$ cat src/rtl/dino_game_ctrl.sv
// dino_game_ctrl
//   Game-flow sequencer and input arbiter for the dino game.
//   - Turns the raw vsync into a one-cycle frame tick.
//   - Runs the IDLE / RUN / PAUSE / OVER game state machine.
//   - Merges button, keyboard and ultrasonic-ranger requests into one
//     jump/duck command pair per frame.
//   - Keeps the mm:ss BCD run time and the best run time.
//
// Ports
//   clk, rst                   : clock, synchronous active-high reset
//   vsync                      : VGA vsync (clk-synchronous); frame = rising edge
//   start_pulse, pause_pulse   : one-cycle start / pause-toggle requests
//   btn_jump, btn_duck         : debounced button levels (highest priority)
//   kbd_jump, kbd_duck         : keyboard key-held levels
//   distance [19:0], sonic_en  : ranger distance in cm (0 = no echo), enable
//   collision                  : collision level from the game logic
//   game_state [1:0]           : 0 IDLE, 1 RUN, 2 PAUSE, 3 OVER
//   game_active                : high iff game_state is RUN
//   frame_tick                 : one-cycle pulse per frame
//   jump_cmd, duck_cmd         : arbitrated commands, held for one frame
//   cmd_src [1:0]              : 0 none, 1 button, 2 keyboard, 3 sonic
//   time_bcd, best_bcd [15:0]  : {min_tens, min_ones, sec_tens, sec_ones}
module dino_game_ctrl #(
  parameter int FRAMES_PER_SEC = 60,
  parameter int NEAR_CM        = 10,
  parameter int DUCK_CM        = 25
) (
  input  logic        clk,
  input  logic        rst,
  input  logic        vsync,
  input  logic        start_pulse,
  input  logic        pause_pulse,
  input  logic        btn_jump,
  input  logic        btn_duck,
  input  logic        kbd_jump,
  input  logic        kbd_duck,
  input  logic [19:0] distance,
  input  logic        sonic_en,
  input  logic        collision,
  output logic [1:0]  game_state,
  output logic        game_active,
  output logic        frame_tick,
  output logic        jump_cmd,
  output logic        duck_cmd,
  output logic [1:0]  cmd_src,
  output logic [15:0] time_bcd,
  output logic [15:0] best_bcd
);

  localparam int CNT_W = (FRAMES_PER_SEC > 1) ? $clog2(FRAMES_PER_SEC) : 1;
  localparam logic [CNT_W-1:0] CNT_LAST = CNT_W'(FRAMES_PER_SEC - 1);
  localparam logic [19:0]      NEAR_D   = 20'(NEAR_CM);
  localparam logic [19:0]      DUCK_D   = 20'(DUCK_CM);
  localparam logic [15:0]      TIME_MAX = 16'h9959;

  typedef enum logic [1:0] {
    S_IDLE  = 2'd0,
    S_RUN   = 2'd1,
    S_PAUSE = 2'd2,
    S_OVER  = 2'd3
  } state_t;

  state_t state_q, state_d;
  logic   game_active_q, game_active_d;

  logic             vsync_q;
  logic             frame_tick_q, frame_tick_d;
  logic             jump_q, jump_d;
  logic             duck_q, duck_d;
  logic [1:0]       src_q, src_d;
  logic [CNT_W-1:0] cnt_q, cnt_d;
  logic [15:0]      time_q, time_d;
  logic [15:0]      best_q, best_d;

  // Decoded control events
  logic clear_run;
  logic run_tick;
  logic enter_over;

  // Arbitration results
  logic       son_ok, son_jump, son_duck;
  logic       arb_jump, arb_duck;
  logic [1:0] arb_src;

  // Advance the BCD mm:ss time by one second, holding at 99:59.
  function automatic logic [15:0] bcd_sec_inc(input logic [15:0] t);
    logic [3:0] mt, mo, st, so;
    {mt, mo, st, so} = t;
    if (t == TIME_MAX) return t;
    if (so != 4'd9) begin
      so = so + 4'd1;
    end else begin
      so = 4'd0;
      if (st != 4'd5) begin
        st = st + 4'd1;
      end else begin
        st = 4'd0;
        if (mo != 4'd9) begin
          mo = mo + 4'd1;
        end else begin
          mo = 4'd0;
          mt = mt + 4'd1;
        end
      end
    end
    return {mt, mo, st, so};
  endfunction

  // ---- FSM: state register ----
  always_ff @(posedge clk) begin
    if (rst) begin
      state_q       <= S_IDLE;
      game_active_q <= 1'b0;
    end else begin
      state_q       <= state_d;
      game_active_q <= game_active_d;
    end
  end

  // ---- FSM: next state ----
  always_comb begin
    state_d = state_q;
    unique case (state_q)
      S_IDLE:  if (start_pulse) state_d = S_RUN;
      // A collision on a tick beats a same-cycle pause request.
      S_RUN: begin
        if (frame_tick_q && collision) state_d = S_OVER;
        else if (pause_pulse)          state_d = S_PAUSE;
      end
      S_PAUSE: if (pause_pulse) state_d = S_RUN;
      S_OVER:  if (start_pulse) state_d = S_RUN;
      default: state_d = S_IDLE;
    endcase
  end

  // ---- FSM: outputs / control decode ----
  always_comb begin
    game_active_d = (state_d == S_RUN);
    clear_run     = ((state_q == S_IDLE) || (state_q == S_OVER)) && start_pulse;
    run_tick      = (state_q == S_RUN) && frame_tick_q;
    enter_over    = (state_q == S_RUN) && (state_d == S_OVER);
  end

  // ---- Request sources and fixed-priority arbitration ----
  always_comb begin
    son_ok   = sonic_en && (distance != 20'd0);
    son_jump = son_ok && (distance < NEAR_D);
    son_duck = son_ok && (distance >= NEAR_D) && (distance < DUCK_D);

    arb_jump = 1'b0;
    arb_duck = 1'b0;
    arb_src  = 2'd0;
    // The winning source supplies both commands; jump wins inside a source.
    if (btn_jump || btn_duck) begin
      arb_jump = btn_jump;
      arb_duck = btn_duck && !btn_jump;
      arb_src  = 2'd1;
    end else if (kbd_jump || kbd_duck) begin
      arb_jump = kbd_jump;
      arb_duck = kbd_duck && !kbd_jump;
      arb_src  = 2'd2;
    end else if (son_jump || son_duck) begin
      arb_jump = son_jump;
      arb_duck = son_duck;
      arb_src  = 2'd3;
    end
  end

  // ---- Frame tick, commands, timer, best time ----
  always_comb begin
    frame_tick_d = vsync && !vsync_q;

    jump_d = jump_q;
    duck_d = duck_q;
    src_d  = src_q;
    // Commands drop on the same edge that leaves RUN.
    if (state_d != S_RUN) begin
      jump_d = 1'b0;
      duck_d = 1'b0;
      src_d  = 2'd0;
    end else if (run_tick) begin
      jump_d = arb_jump;
      duck_d = arb_duck;
      src_d  = arb_src;
    end

    cnt_d  = cnt_q;
    time_d = time_q;
    if (clear_run) begin
      cnt_d  = '0;
      time_d = 16'h0000;
    end else if (run_tick) begin
      if (cnt_q == CNT_LAST) begin
        cnt_d  = '0;
        time_d = bcd_sec_inc(time_q);
      end else begin
        cnt_d = cnt_q + CNT_W'(1);
      end
    end

    // BCD digits are ordered most-significant first, so a plain unsigned
    // compare orders run times correctly.
    best_d = best_q;
    if (enter_over && (time_q > best_q)) best_d = time_q;
  end

  always_ff @(posedge clk) begin
    if (rst) begin
      vsync_q      <= 1'b0;
      frame_tick_q <= 1'b0;
      jump_q       <= 1'b0;
      duck_q       <= 1'b0;
      src_q        <= 2'd0;
      cnt_q        <= '0;
      time_q       <= 16'h0000;
      best_q       <= 16'h0000;
    end else begin
      vsync_q      <= vsync;
      frame_tick_q <= frame_tick_d;
      jump_q       <= jump_d;
      duck_q       <= duck_d;
      src_q        <= src_d;
      cnt_q        <= cnt_d;
      time_q       <= time_d;
      best_q       <= best_d;
    end
  end

  assign game_state  = state_q;
  assign game_active = game_active_q;
  assign frame_tick  = frame_tick_q;
  assign jump_cmd    = jump_q;
  assign duck_cmd    = duck_q;
  assign cmd_src     = src_q;
  assign time_bcd    = time_q;
  assign best_bcd    = best_q;

endmodule

$ cat config.mk
export PLATFORM = ihp-sg13g2
export DESIGN_NAME = dino_game_ctrl
export DESIGN_NICKNAME = d
export VERILOG_FILES = /design/src/rtl/dino_game_ctrl.sv
export SDC_FILE = /design/constraint.sdc
export NUM_CORES = 1
export LEC_CHECK = 0
export BUFFER_PORTS_ARGS = -buffer_cell sg13g2_buf_2
export CORE_UTILIZATION = 28
export CTS_CLUSTER_SIZE = 6
export DETAILED_ROUTE_END_ITERATION = 8
export HOLD_SLACK_MARGIN = 0.08
export PLACE_DENSITY = 0.52
export SLEW_MARGIN = 0
export SYNTH_ARGS = -nofsm -noshare
export SYNTH_HDL_FRONTEND = slang
export SYNTH_SLANG_ARGS = --single-unit
$ cat constraint.sdc
create_clock -name clk -period 1.7 [get_ports clk]
set_input_delay 0.17 -clock clk [delete_from_list [all_inputs] [get_ports clk]]
set_output_delay 0.17 -clock clk [all_outputs]
set_load 0.02 [all_outputs]
## Word level (Yosys, flattened, before mapping)

Cells that the tools add are included.

| word-level totals | value |
|---|---|
| bits in latches | 0 |
| memories | 0 |
| word-level logic and storage cells | 94 |
| bits of input ports | 31 |
| RAM bits | 0 |
| output and inout port bits | 40 |
| bits in read-only memories | 0 |
| register bits | 47 |

| cells by class | value |
|---|---|
| $mul | 0 |
| $add $sub $neg | 5 |
| div/mod/pow operators | 0 |
| equal/unequal tests | 15 |
| shifts and indexed selects | 0 |
| muxes and demuxes | 29 |
| magnitude comparators | 4 |
| bitwise gates (word level) | 0 |
| reductions and logical operators | 28 |

Operators by type and width:

| kind | count |
|---|---|
| 4-bit two-way mux | 9 |
| 20-bit by 4-bit >= comparator with 1-bit output (second input constant) | 1 |
| 20-bit by 4-bit < comparator with 1-bit output (second input constant) | 1 |
| 20-bit by 5-bit < comparator with 1-bit output (second input constant) | 1 |
| 20-bit nonzero test | 1 |
| 4-bit by 1-bit adder with 4-bit output (second input constant) | 4 |
| 16-bit equality test (second input constant) | 1 |
| 16-bit greater-than comparator | 1 |
| 16-bit two-way mux | 1 |
| 2-bit two-way mux | 7 |
| 1-bit logical AND | 12 |
| 1-bit two-way mux | 10 |
| 2-bit inequality test (second input constant) | 4 |
| 4-bit inequality test (second input constant) | 2 |
| 6-bit by 1-bit adder with 6-bit output (second input constant) | 1 |
| 2-bit equality test (second input constant) | 3 |
| 6-bit equality test (second input constant) | 1 |
| 6-bit two-way mux | 1 |
| 2-bit case mux with 3 select lines | 1 |
| 6-bit AND reduction | 1 |
| 2-bit OR reduction | 3 |
| 5-bit AND reduction | 1 |
| 2-bit by 1-bit equality test with 1-bit output (second input constant) | 2 |
| 1-bit logical OR | 4 |
| 6 further kinds | 8 |

## Longest topological paths before layout

Gate-level depths: netlist of run 1.

| logic depth | value |
|---|---|
| word-level depth | 8 |
| mapped depth | 9 |
| mapped depth without buffers | 7 |

## Least setup slack after synthesis of run 1

No wires, ideal clock.

| path | value |
|---|---|
| path kind | register to register |
| start | reg time_q[12], in the netlist time_bcd[12] |
| end | reg best_q[13], in the netlist best_bcd[13] |
| buffers on the path | 1 |
| arrival time | 1.342 ns |
| library setup time | 0.122 ns |
| path slack | 0.236 ns |
| stages on the path, launching flop included | 9 |
| path through | dfrbpq_1 -> nor2b_2 -> or4_1 -> nor3_2 -> and3_1 -> a221oi_1 -> a21oi_2 -> buf_8 -> mux2_1 |

| on the way | value |
|---|---|
| longest elaborated chain between the ends | 2 |

RTL lines:

| element | line | RTL |
|---|---|---|
| start, declared | 72 | `logic [15:0] time_q, time_d;` |
| start signal, assigned | 224 | `time_q <= time_d;` |
| 16-bit greater-than comparator | 204 | `if (enter_over && (time_q > best_q)) best_d = time_q;` |
| 1-bit logical AND | 204 |  |
| end signal, assigned | 225 | `best_q <= best_d;` |
| end, declared | 73 | `logic [15:0] best_q, best_d;` |

No other way between the ends.
A chain may end at the register's enable or synchronous reset.

## Worst setup path in the final report of run 1

| path | value |
|---|---|
| start | reg time_q[2], in the netlist time_bcd[2] |
| end | reg best_q[4], in the netlist best_bcd[4] |

Same word-level chain as after synthesis.

==> results.cfg, run 1 <==
[clock_tree]
tritoncts = done
insertion_delay_ns = 0.23
clock_tree.htree_level_count = 3
cts.path.max_buffers = 2
clkSlewWorstSetupHoldPaths_ns = 0.05
cts_setup_buffers = 0
cts_buffers = 9
clock-root-buffer = buf_4
cts.sinks = 47

[synthesis]
synth.most_common_cell = dfrbpq_1
syn_area_um2 = 5240
yosysSeqAreaShare_pct = 43.9
yosysTopAreaCellShare_pct = 43.9
yosys.area.top_type = dfrbpq_1
ys_warn_count = 1
synth_area_leaders = dfrbpq_1 44%, nor2_1 6.1%, nor2b_1 6.1%, xnor2_1 4.2%, mux2_1 4.2%
synth_flop_cell = dfrbpq_1
yosysUniqueCellTypes = 33
ys_ff_latch = 47
synthTopCellsByCount = 47 x dfrbpq_1, 44 x nor2_1, 35 x nor2b_1
syn_avg_cell_area_um2 = 15.6
syn_inst = 336

[worst_setup_path]
start_kind = flop
r2r_end = best_bcd[4]
critPathTopFamily = compound AO/OA/AOI/OAI gates
r2r_cells = 8
crit_top_cell = a221oi_1
slowest_delay_ns = 0.24
required_ns = 1.82
regToRegSetupSlack_ns = 0.19
cp.depth = 8
worstPathArrival_ns = 1.63
cp.buffers_inverters = 2
crit_path_end = best_bcd[4]
crit_path_max_fanout = 8
worst-setup-path-type = reg -> reg
end_kind = flop
critPathSlowestCell = dfrbpq_1
rr_startpoint = time_bcd[2]
path_cells = inv_1, a221oi_1, nand2_1, a221oi_1, or3_1, a21oi_2, buf_1, mux2_2
critPathLaunch = time_bcd[2]

[pwr]
pwr_density_cell_nw_per_um2 = 321
comb_power_share_pct = 5.1
leakage_uw = 0.744
netSwitchingFraction_pct = 15.5
p_int_uw = 1740
pwr-share-seq_pct = 73.1
pwr-share-clk_pct = 21.8
ir_drop_mv = 2.59
p_switching_uw = 320

[placement]
gp_congestion = 0.477
place_ws_ns = 0.138
port_buffers = 70
dp_hpwl_um = 8470

[grt]
grt_pass1_vias = 2570
grt_overflow_total = 0
grt_first_pass_wirelength_um = 16600
grt_max_degree = 9
antenna_found_initial = 0
grt_use_total_pct = 4.94

[sta]
rsz0062_at_grt = no
fmax_mhz = 664
finalCritPeriodShare_pct = 88.6
drv_fanout = 0
hold_viol = 0
setup_ws_ns = 0.194
period_minus_slack_ns = 1.51
finalSetupViolCount = 0
worst_slew_pin_slew_ns = 0.248
drv_slew = 0
finClkSkew_ns = 0.00537
holdWs_ns = 0.173
relSlewSlack_pct = 90.1
fin_setup_tns_ns = 0

[run_status]
status = complete, no violations

[floorplanning]
dieArea_um2 = 29500
fp-row-count = 35
die_w_um = 172
ioPinCount = 71
start_util_pct = 29.1
design.core.area_um2 = 18000
tapCellCount = 0
die_h_um = 172

[min_path]
hold_path_depth = 4
hp-class = in -> reg

[layout]
fin_util_pct = 35.6
area_delta_synth_final_pct = 22.4
diodes = 0
fin_nets = 506
drive_above_1_share_pct = 20.0

[route]
via_count = 2514
dr.pass1.iters = 5
routed_wl_um = 10600
drt_iter0_markers = 139
route.detailed.wl_per_inst_um = 22.3
drc_errors = 0
routed_via_density = 5.30
drtAntennaViolNets = 0

[flow_run]
max-cap-violations = 0
## layout make-up
cell class / instances / area, µm²
sequential: 47 / 2300
clock inverter: 1 / 5.44
timing repair buffer: 92 / 815
clock buffer: 9 / 131
multi-input combinational: 259 / 2720
tie: 47 / 341
fill: 1200 / 11600
inverter: 19 / 103
## sequential cells by signal, summed over array words and instances, names as in the netlist
name,cells
cmd_src,2
cnt_q,6
game_active,1
vsync_q,1
best_bcd,16
jump_cmd,1
game_state,2
duck_cmd,1
frame_tick,1
time_bcd,16
## metrics by stage
stage          cell area, µm²  power (µW)  std cells
2_1_floorplan            5570        1580        382
3_3_place_gp             6240        1630        462
3_5_place_dp             6240        1630        462
4_1_cts                  6400        2090        474
5_1_grt                  6420        2150        474
6_report                 6420        2060        474
## worst reg2reg max path, stage delays in order (launching register included)
cell and delay [ns]:
dfrbpq_1 0.24, inv_1 0.12, a221oi_1 0.22, nand2_1 0.09, a221oi_1 0.15, or3_1 0.14, a21oi_2 0.06, buf_1 0.19
mux2_2 0.19
## power groups by stage
stage	sequential [µW]	clock [µW]	combinational (µW)
5_1_grt	1500	528	117
3_3_place_gp	1530	0	99.8
6_report	1510	449	104
2_1_floorplan	1530	0	49.8
3_5_place_dp	1530	0	101
4_1_cts	1510	482	104
## routing by layer
metal	GRT usage [%]	vias to the layer above	wire length (µm)
Metal2	11.7	1078	5270
Metal3	8.41	22	5230
Metal1	-	1412	-
Metal5	0	-	4
Metal4	0	2	92
## layout by cell type, fill, tap and decap left out, types with 15 or more instances in the layout
| master | Yosys | routed |
|---|---|---|
| a21oi_1 | 19 | 19 |
| nand2b_1 | 21 | 21 |
| tiehi | 1 | 47 |
| buf_1 | 6 | 19 |
| nor2_1 | 44 | 44 |
| buf_2 | 0 | 71 |
| xnor2_1 | 15 | 15 |
| inv_1 | 19 | 20 |
| nand2_1 | 16 | 16 |
| dfrbpq_1 | 47 | 47 |
| nor2b_1 | 35 | 35 |
## what timing repair did
| action | CTS | global route |
|---|---|---|
| hold buffers | 2 | 0 |
| endpoints found under the hold margin | 2 | 0 |
| gates resized for setup | 0 | 1 |
| setup endpoints to repair | 0 | 1 |
## logic make-up after synthesis
kind of cell | count (synthesis) | synth area share, %
simple gates | 174 | 30.1
buf+inv | 29 | 4.26
other cells | 1 | 0.139
compound gates | 44 | 8.76
mux | 18 | 6.44
flops | 47 | 43.9
xor+xnor | 23 | 6.37
## worst min path at each step
stage,from,to
2_1_floorplan,vsync_q,frame_tick
3_3_place_gp,vsync_q,frame_tick
3_5_place_dp,vsync_q,frame_tick
4_1_cts,btn_duck,jump_cmd
5_1_grt,btn_duck,duck_cmd
6_report,btn_duck,jump_cmd
(Power assumes the default switching activity.)
==> run 2: changes to the inputs <==
Settings changed: ABC_AREA from default to 1.
==> run 2 against run 1 <==
Compared with the run above: design area is 0.11% higher; power is 9.6% higher; global-route usage is 0.45 points higher; maximum frequency is 3.4% higher; synthesized cell count is 22% higher; worst hold slack worse by 0.034 ns; via count is 12% higher; register-to-register slack better by 0.05 ns; worst setup slack better by 0.049 ns; sequential share of layout area hardly changed; flip-flop and latch count stayed put.
==> results.cfg, run 2 <==
[synthesis]
synthXorXnorAreaFrac_pct = 2.21
synth_flop_cell = dfrbpq_1
synthTopCellsByCount = 106 x nand2_1, 54 x inv_1, 47 x dfrbpq_1
syn_area_um2 = 5250
syn_avg_cell_area_um2 = 12.8
synth.most_common_cell = nand2_1
synth_comb_area_leader = simple AND/OR/NAND/NOR gates
synth_area_leaders = dfrbpq_1 44%, nand2_1 15%, nor2_1 6.2%, inv_1 5.6%, nor3_1 4.5%
synth_simple_gate_area_share_pct = 39.5
yosys.area.top_type = dfrbpq_1
yosysUniqueCellTypes = 29
synth_compound_area_share_pct = 6.71
syn_inst = 410
synthMuxAreaShare_pct = 0
yosysTopAreaCellShare_pct = 43.9
yosysSeqAreaShare_pct = 43.9
ys_warn_count = 1
ys_ff_latch = 47

[clock_tree]
clock-root-buffer = buf_4
tritoncts = done
postCtsResizedCells = 0
clock_tree.htree_level_count = 3
cts.path.max_buffers = 2
insertion_delay_ns = 0.25
clkSlewWorstSetupHoldPaths_ns = 0.05
cts_hold_buffers = 3
cts.sinks = 47
cts_buffers = 9
cts_setup_buffers = 0

[pwr]
leakage_uw = 0.737
p_switching_uw = 437
ir_drop_mv = 3.95
p_int_uw = 1820
pwr-share-seq_pct = 68.1
netSwitchingFraction_pct = 19.3
total_power_uw = 2260
pwr-share-clk_pct = 20.2
comb_power_share_pct = 11.7
pwr_density_cell_nw_per_um2 = 352

[sta]
finalCritPeriodShare_pct = 85.7
worst_slew_pin_slew_ns = 0.261
finClkSkew_ns = 0.00947
drv_fanout = 0
drv_slew = 0
fmax_mhz = 686
relSlewSlack_pct = 89.6
rsz0062_at_grt = no
finalSetupViolCount = 0
fin_setup_tns_ns = 0
period_minus_slack_ns = 1.46
hold_viol = 0

[floorplanning]
die_h_um = 172
design.core.area_um2 = 18000
start_util_pct = 29.1
fp-row-count = 35
tapCellCount = 0
dieArea_um2 = 29500
ioPinCount = 71
die_w_um = 172

[run_status]
status = complete, no violations

[worst_setup_path]
required_ns = 1.82
end_kind = flop
crit_path_max_fanout = 7
path_cells = inv_1, nand2_1, nand2_2, nor2_2, nand2_2, nor3_2, nand2_1, nand2_2, nand2_2, buf_1, nand2_1, nor2b_1
slowest_delay_ns = 0.28
start_kind = flop
worst-setup-path-type = reg -> reg
crit_top_cell = nand2_2
worstPathArrival_ns = 1.58
critPathSlowestCell = dfrbpq_1

[layout]
stdcell_count = 545
nFillCells = 1234
regArea_um2 = 2300
drive_above_1_share_pct = 18.5
area_delta_synth_final_pct = 22.4
final_common_cell = nand2_1
diodes = 0
fin_util_pct = 35.6
mostFrequentLayoutCells = 106 x nand2_1, 70 x buf_2, 55 x inv_1
fin_area_um2 = 6420
fin_nets = 577
multi_input_area_um2 = 2540

[route]
drtAntennaViolNets = 0
dr.pass1.iters = 4
via_count = 2825
routed_via_density = 5.18
route.detailed.wl_per_inst_um = 20.7
drc_errors = 0
routed_wl_um = 11300
drt_iter0_markers = 133

[flow_run]
max-cap-violations = 0

[grt]
grt_max_degree = 9
grt_first_pass_wirelength_um = 17800
grt_use_total_pct = 5.39
antenna_found_initial = 0
grt_pass1_vias = 2846
grt_overflow_total = 0

[placement]
dp_hpwl_um = 9140
gp_congestion = 0.562
placed_cells = 532
placed_area_um2 = 6240
port_buffers = 70

[min_path]
hp-class = in -> reg
## run 2: cell types whose count changed after synthesis, moves of 13 or more
cell and change:
nand2_1 +90, inv_1 +35, nor3_1 +16, nand2b_1 -15, nand3_1 +13, nor2b_1 -13
## run 2: logic make-up (layout without fill, tap and decap cells)
kind of cell / after synthesis / count (layout)
AOI/OAI and AO/OA: 37 / 37
and+or+nand+nor: 252 / 252
other: 1 / 47
buffers and inverters: 65 / 154
DFF: 47 / 47
xor gates and xnor gates: 8 / 8
## run 2: critical path: cells and delay by family (launching register included)
family        cells  cell delay, ns
flops             1            0.28
simple gates     10            0.80
buf+inv           2            0.25
## run 2: through the flow
stage	setup WS, ns	hold slack (ns)
final	0.243	0.139
after global routing	0.0567	0.126
after CTS	0.240	0.132
after detailed placement	0.257	0.231
after global placement	0.287	0.227
after floorplan	0.451	0.221
## run 2: final timing paths
| path | start | cells after the start | slack, ns | to |
|---|---|---|---|---|
| worst min-delay path | btn_duck | 3 | 0.14 | jump_cmd |
| worst max register to register | time_bcd[13] | 12 | 0.24 | best_bcd[5] |
| worst min register to register | cnt_q[5] | 2 | 0.31 | cnt_q[5] |
| worst max-delay path | time_bcd[13] | 12 | 0.24 | best_bcd[5] |
## run 2: power groups by stage
stage / registers (µW) / logic [µW] / clock network (µW)
global route: 1540 / 300 / 519
detailed placement: 1560 / 262 / 0
CTS: 1540 / 268 / 481
floorplan: 1570 / 157 / 0
global placement: 1560 / 259 / 0
finish: 1540 / 264 / 456
## run 2: metal layers
layer,wire [µm],share of wire (%),vias to the layer above,GRT usage (%)
Metal1,-,-,1551,-
Metal2,5780,51,1223,13.0
Metal3,5280,47,51,8.97
Metal4,234,2.1,0,0
Metal5,0,0,-,0
## run 2: final cells by class
type,count,area share [%]
multi-input combinational,297,39.6
sequential,47,35.8
timing repair buffer,84,11.9
tie,47,5.31
inverter,60,5.25
clock buffer,9,2.03
clock inverter,1,0.0847
==> run 3: changes to the inputs <==
Settings changed: PLACE_DENSITY 0.52 to 0.5.
==> run 3 against run 2 <==
Compared with the run above: worst hold slack improved by 0.016 ns; critical path type unchanged; clock power decreased by 3%; routed wire length decreased by 1.8%; largest cell class unchanged.
==> results.cfg, run 3 (synthesized netlist as in run 2, its figures left out) <==
[run_status]
status = complete, no violations

[floorplanning]
dieArea_um2 = 29500
die_w_um = 172
tapCellCount = 0
die_h_um = 172
fp-row-count = 35
design.core.area_um2 = 18000
ioPinCount = 71
start_util_pct = 29.1

[sta]
hold_viol = 0
setup_ws_ns = 0.277
drv_slew = 0
finalSetupViolCount = 0
finClkSkew_ns = 0.00634
drv_fanout = 0
fin_setup_tns_ns = 0
worst_slew_pin_slew_ns = 0.243
rsz0062_at_grt = no
fmax_mhz = 703
relSlewSlack_pct = 90.3
finalCritPeriodShare_pct = 83.7
period_minus_slack_ns = 1.42

[placement]
place_ws_ns = 0.269
dp_hpwl_um = 9030
placed_cells = 532
port_buffers = 70
gp_congestion = 0.534

[route]
drtAntennaViolNets = 0
dr.pass1.iters = 4
routed_wl_um = 11100
drc_errors = 0
drt_iter0_markers = 123
routed_via_density = 5.06
routed-wl-metal3_um = 4890
via_count = 2754
drt-metal2-wl_um = 5960
route.detailed.wl_per_inst_um = 20.4
dr_wl_metal4_um = 244

[clock_tree]
clock-root-buffer = buf_4
insertion_delay_ns = 0.23
cts_setup_buffers = 0
cts.sinks = 47
tritoncts = done
clkSlewWorstSetupHoldPaths_ns = 0.05
cts.path.max_buffers = 2
cts_buffers = 9
clock_tree.htree_level_count = 3

[layout]
final_common_cell = nand2_1
drive_above_1_share_pct = 18.6
fin_nets = 576
diodes = 0
stdcell_count = 544
mostFrequentLayoutCells = 106 x nand2_1, 70 x buf_2, 55 x inv_1
area_delta_synth_final_pct = 22.1

[flow_run]
max-cap-violations = 0

[pwr]
ir_drop_mv = 8.82
total_power_uw = 2250
leakage_uw = 0.735
pwr_density_cell_nw_per_um2 = 350

[worst_setup_path]
slowest_delay_ns = 0.28
worst-setup-path-type = reg -> reg
start_kind = flop
crit_path_max_fanout = 7
path_cells = inv_1, nand2_1, nand2_2, nor2_2, nand2_2, nor3_2, nand2_1, nand2_2, nand2_2, buf_1, nand2b_1, nor2b_1
end_kind = flop
crit_top_cell = nand2_2
critPathSlowestCell = dfrbpq_1
required_ns = 1.81
worstPathArrival_ns = 1.54

[grt]
grt_pass1_vias = 2873
grt_use_total_pct = 5.40
grt_max_degree = 9
antenna_found_initial = 0
grt_overflow_total = 0
grt_first_pass_wirelength_um = 18000

[min_path]
hp-class = in -> reg
[run 3: metrics by stage]
stage	cell area [µm²]	utilization, %	hold WS [ns]
after floorplan	5580	-	0.221
after global placement	6240	34.6	0.227
after detailed placement	6240	34.6	0.228
after CTS	6410	35.5	0.140
after global routing	6410	35.5	0.142
final	6410	35.5	0.155
[run 3: area by class of cell]
type,count,area (µm²)
fill,1241,11600
inverter,60,337
timing repair buffer,83,748
sequential,47,2300
multi-input combinational,297,2540
clock buffer,9,131
tie,47,341
clock inverter,1,5.44
[run 3: critical path, delay by kind of cell (launching register included)]
family        cells  cell delay [ns]
simple gates     10             0.77
flops             1             0.28
buf+inv           2             0.26
[run 3: timing repair]
item,CTS,global route
hold buffers,2,0
gates resized for setup,0,0
hold endpoints to repair,3,0
[run 3: worst paths after layout]
path	startpoint	to	slack, ns	depth (start not counted)
max	time_bcd[13]	best_bcd[6]	0.28	12
min	btn_duck	jump_cmd	0.16	3
min reg2reg	vsync_q	frame_tick	0.24	1
max reg2reg	time_bcd[13]	best_bcd[6]	0.28	12
[run 3: power breakdown]
| group | internal [µW] | switching, µW |
|---|---|---|
| Clock | 197 | 247 |
| Sequential | 1530 | 13.4 |
| Combinational | 99.3 | 163 |
| Total | 1820 | 423 |
[run 3: per-layer routing]
layer	GRT usage (%)	part of all wire, %	vias to the layer above
Metal1	-	-	1553
Metal2	13.2	54	1163
Metal3	8.83	44	38
Metal4	0.0154	2.2	0
Metal5	0	0	-
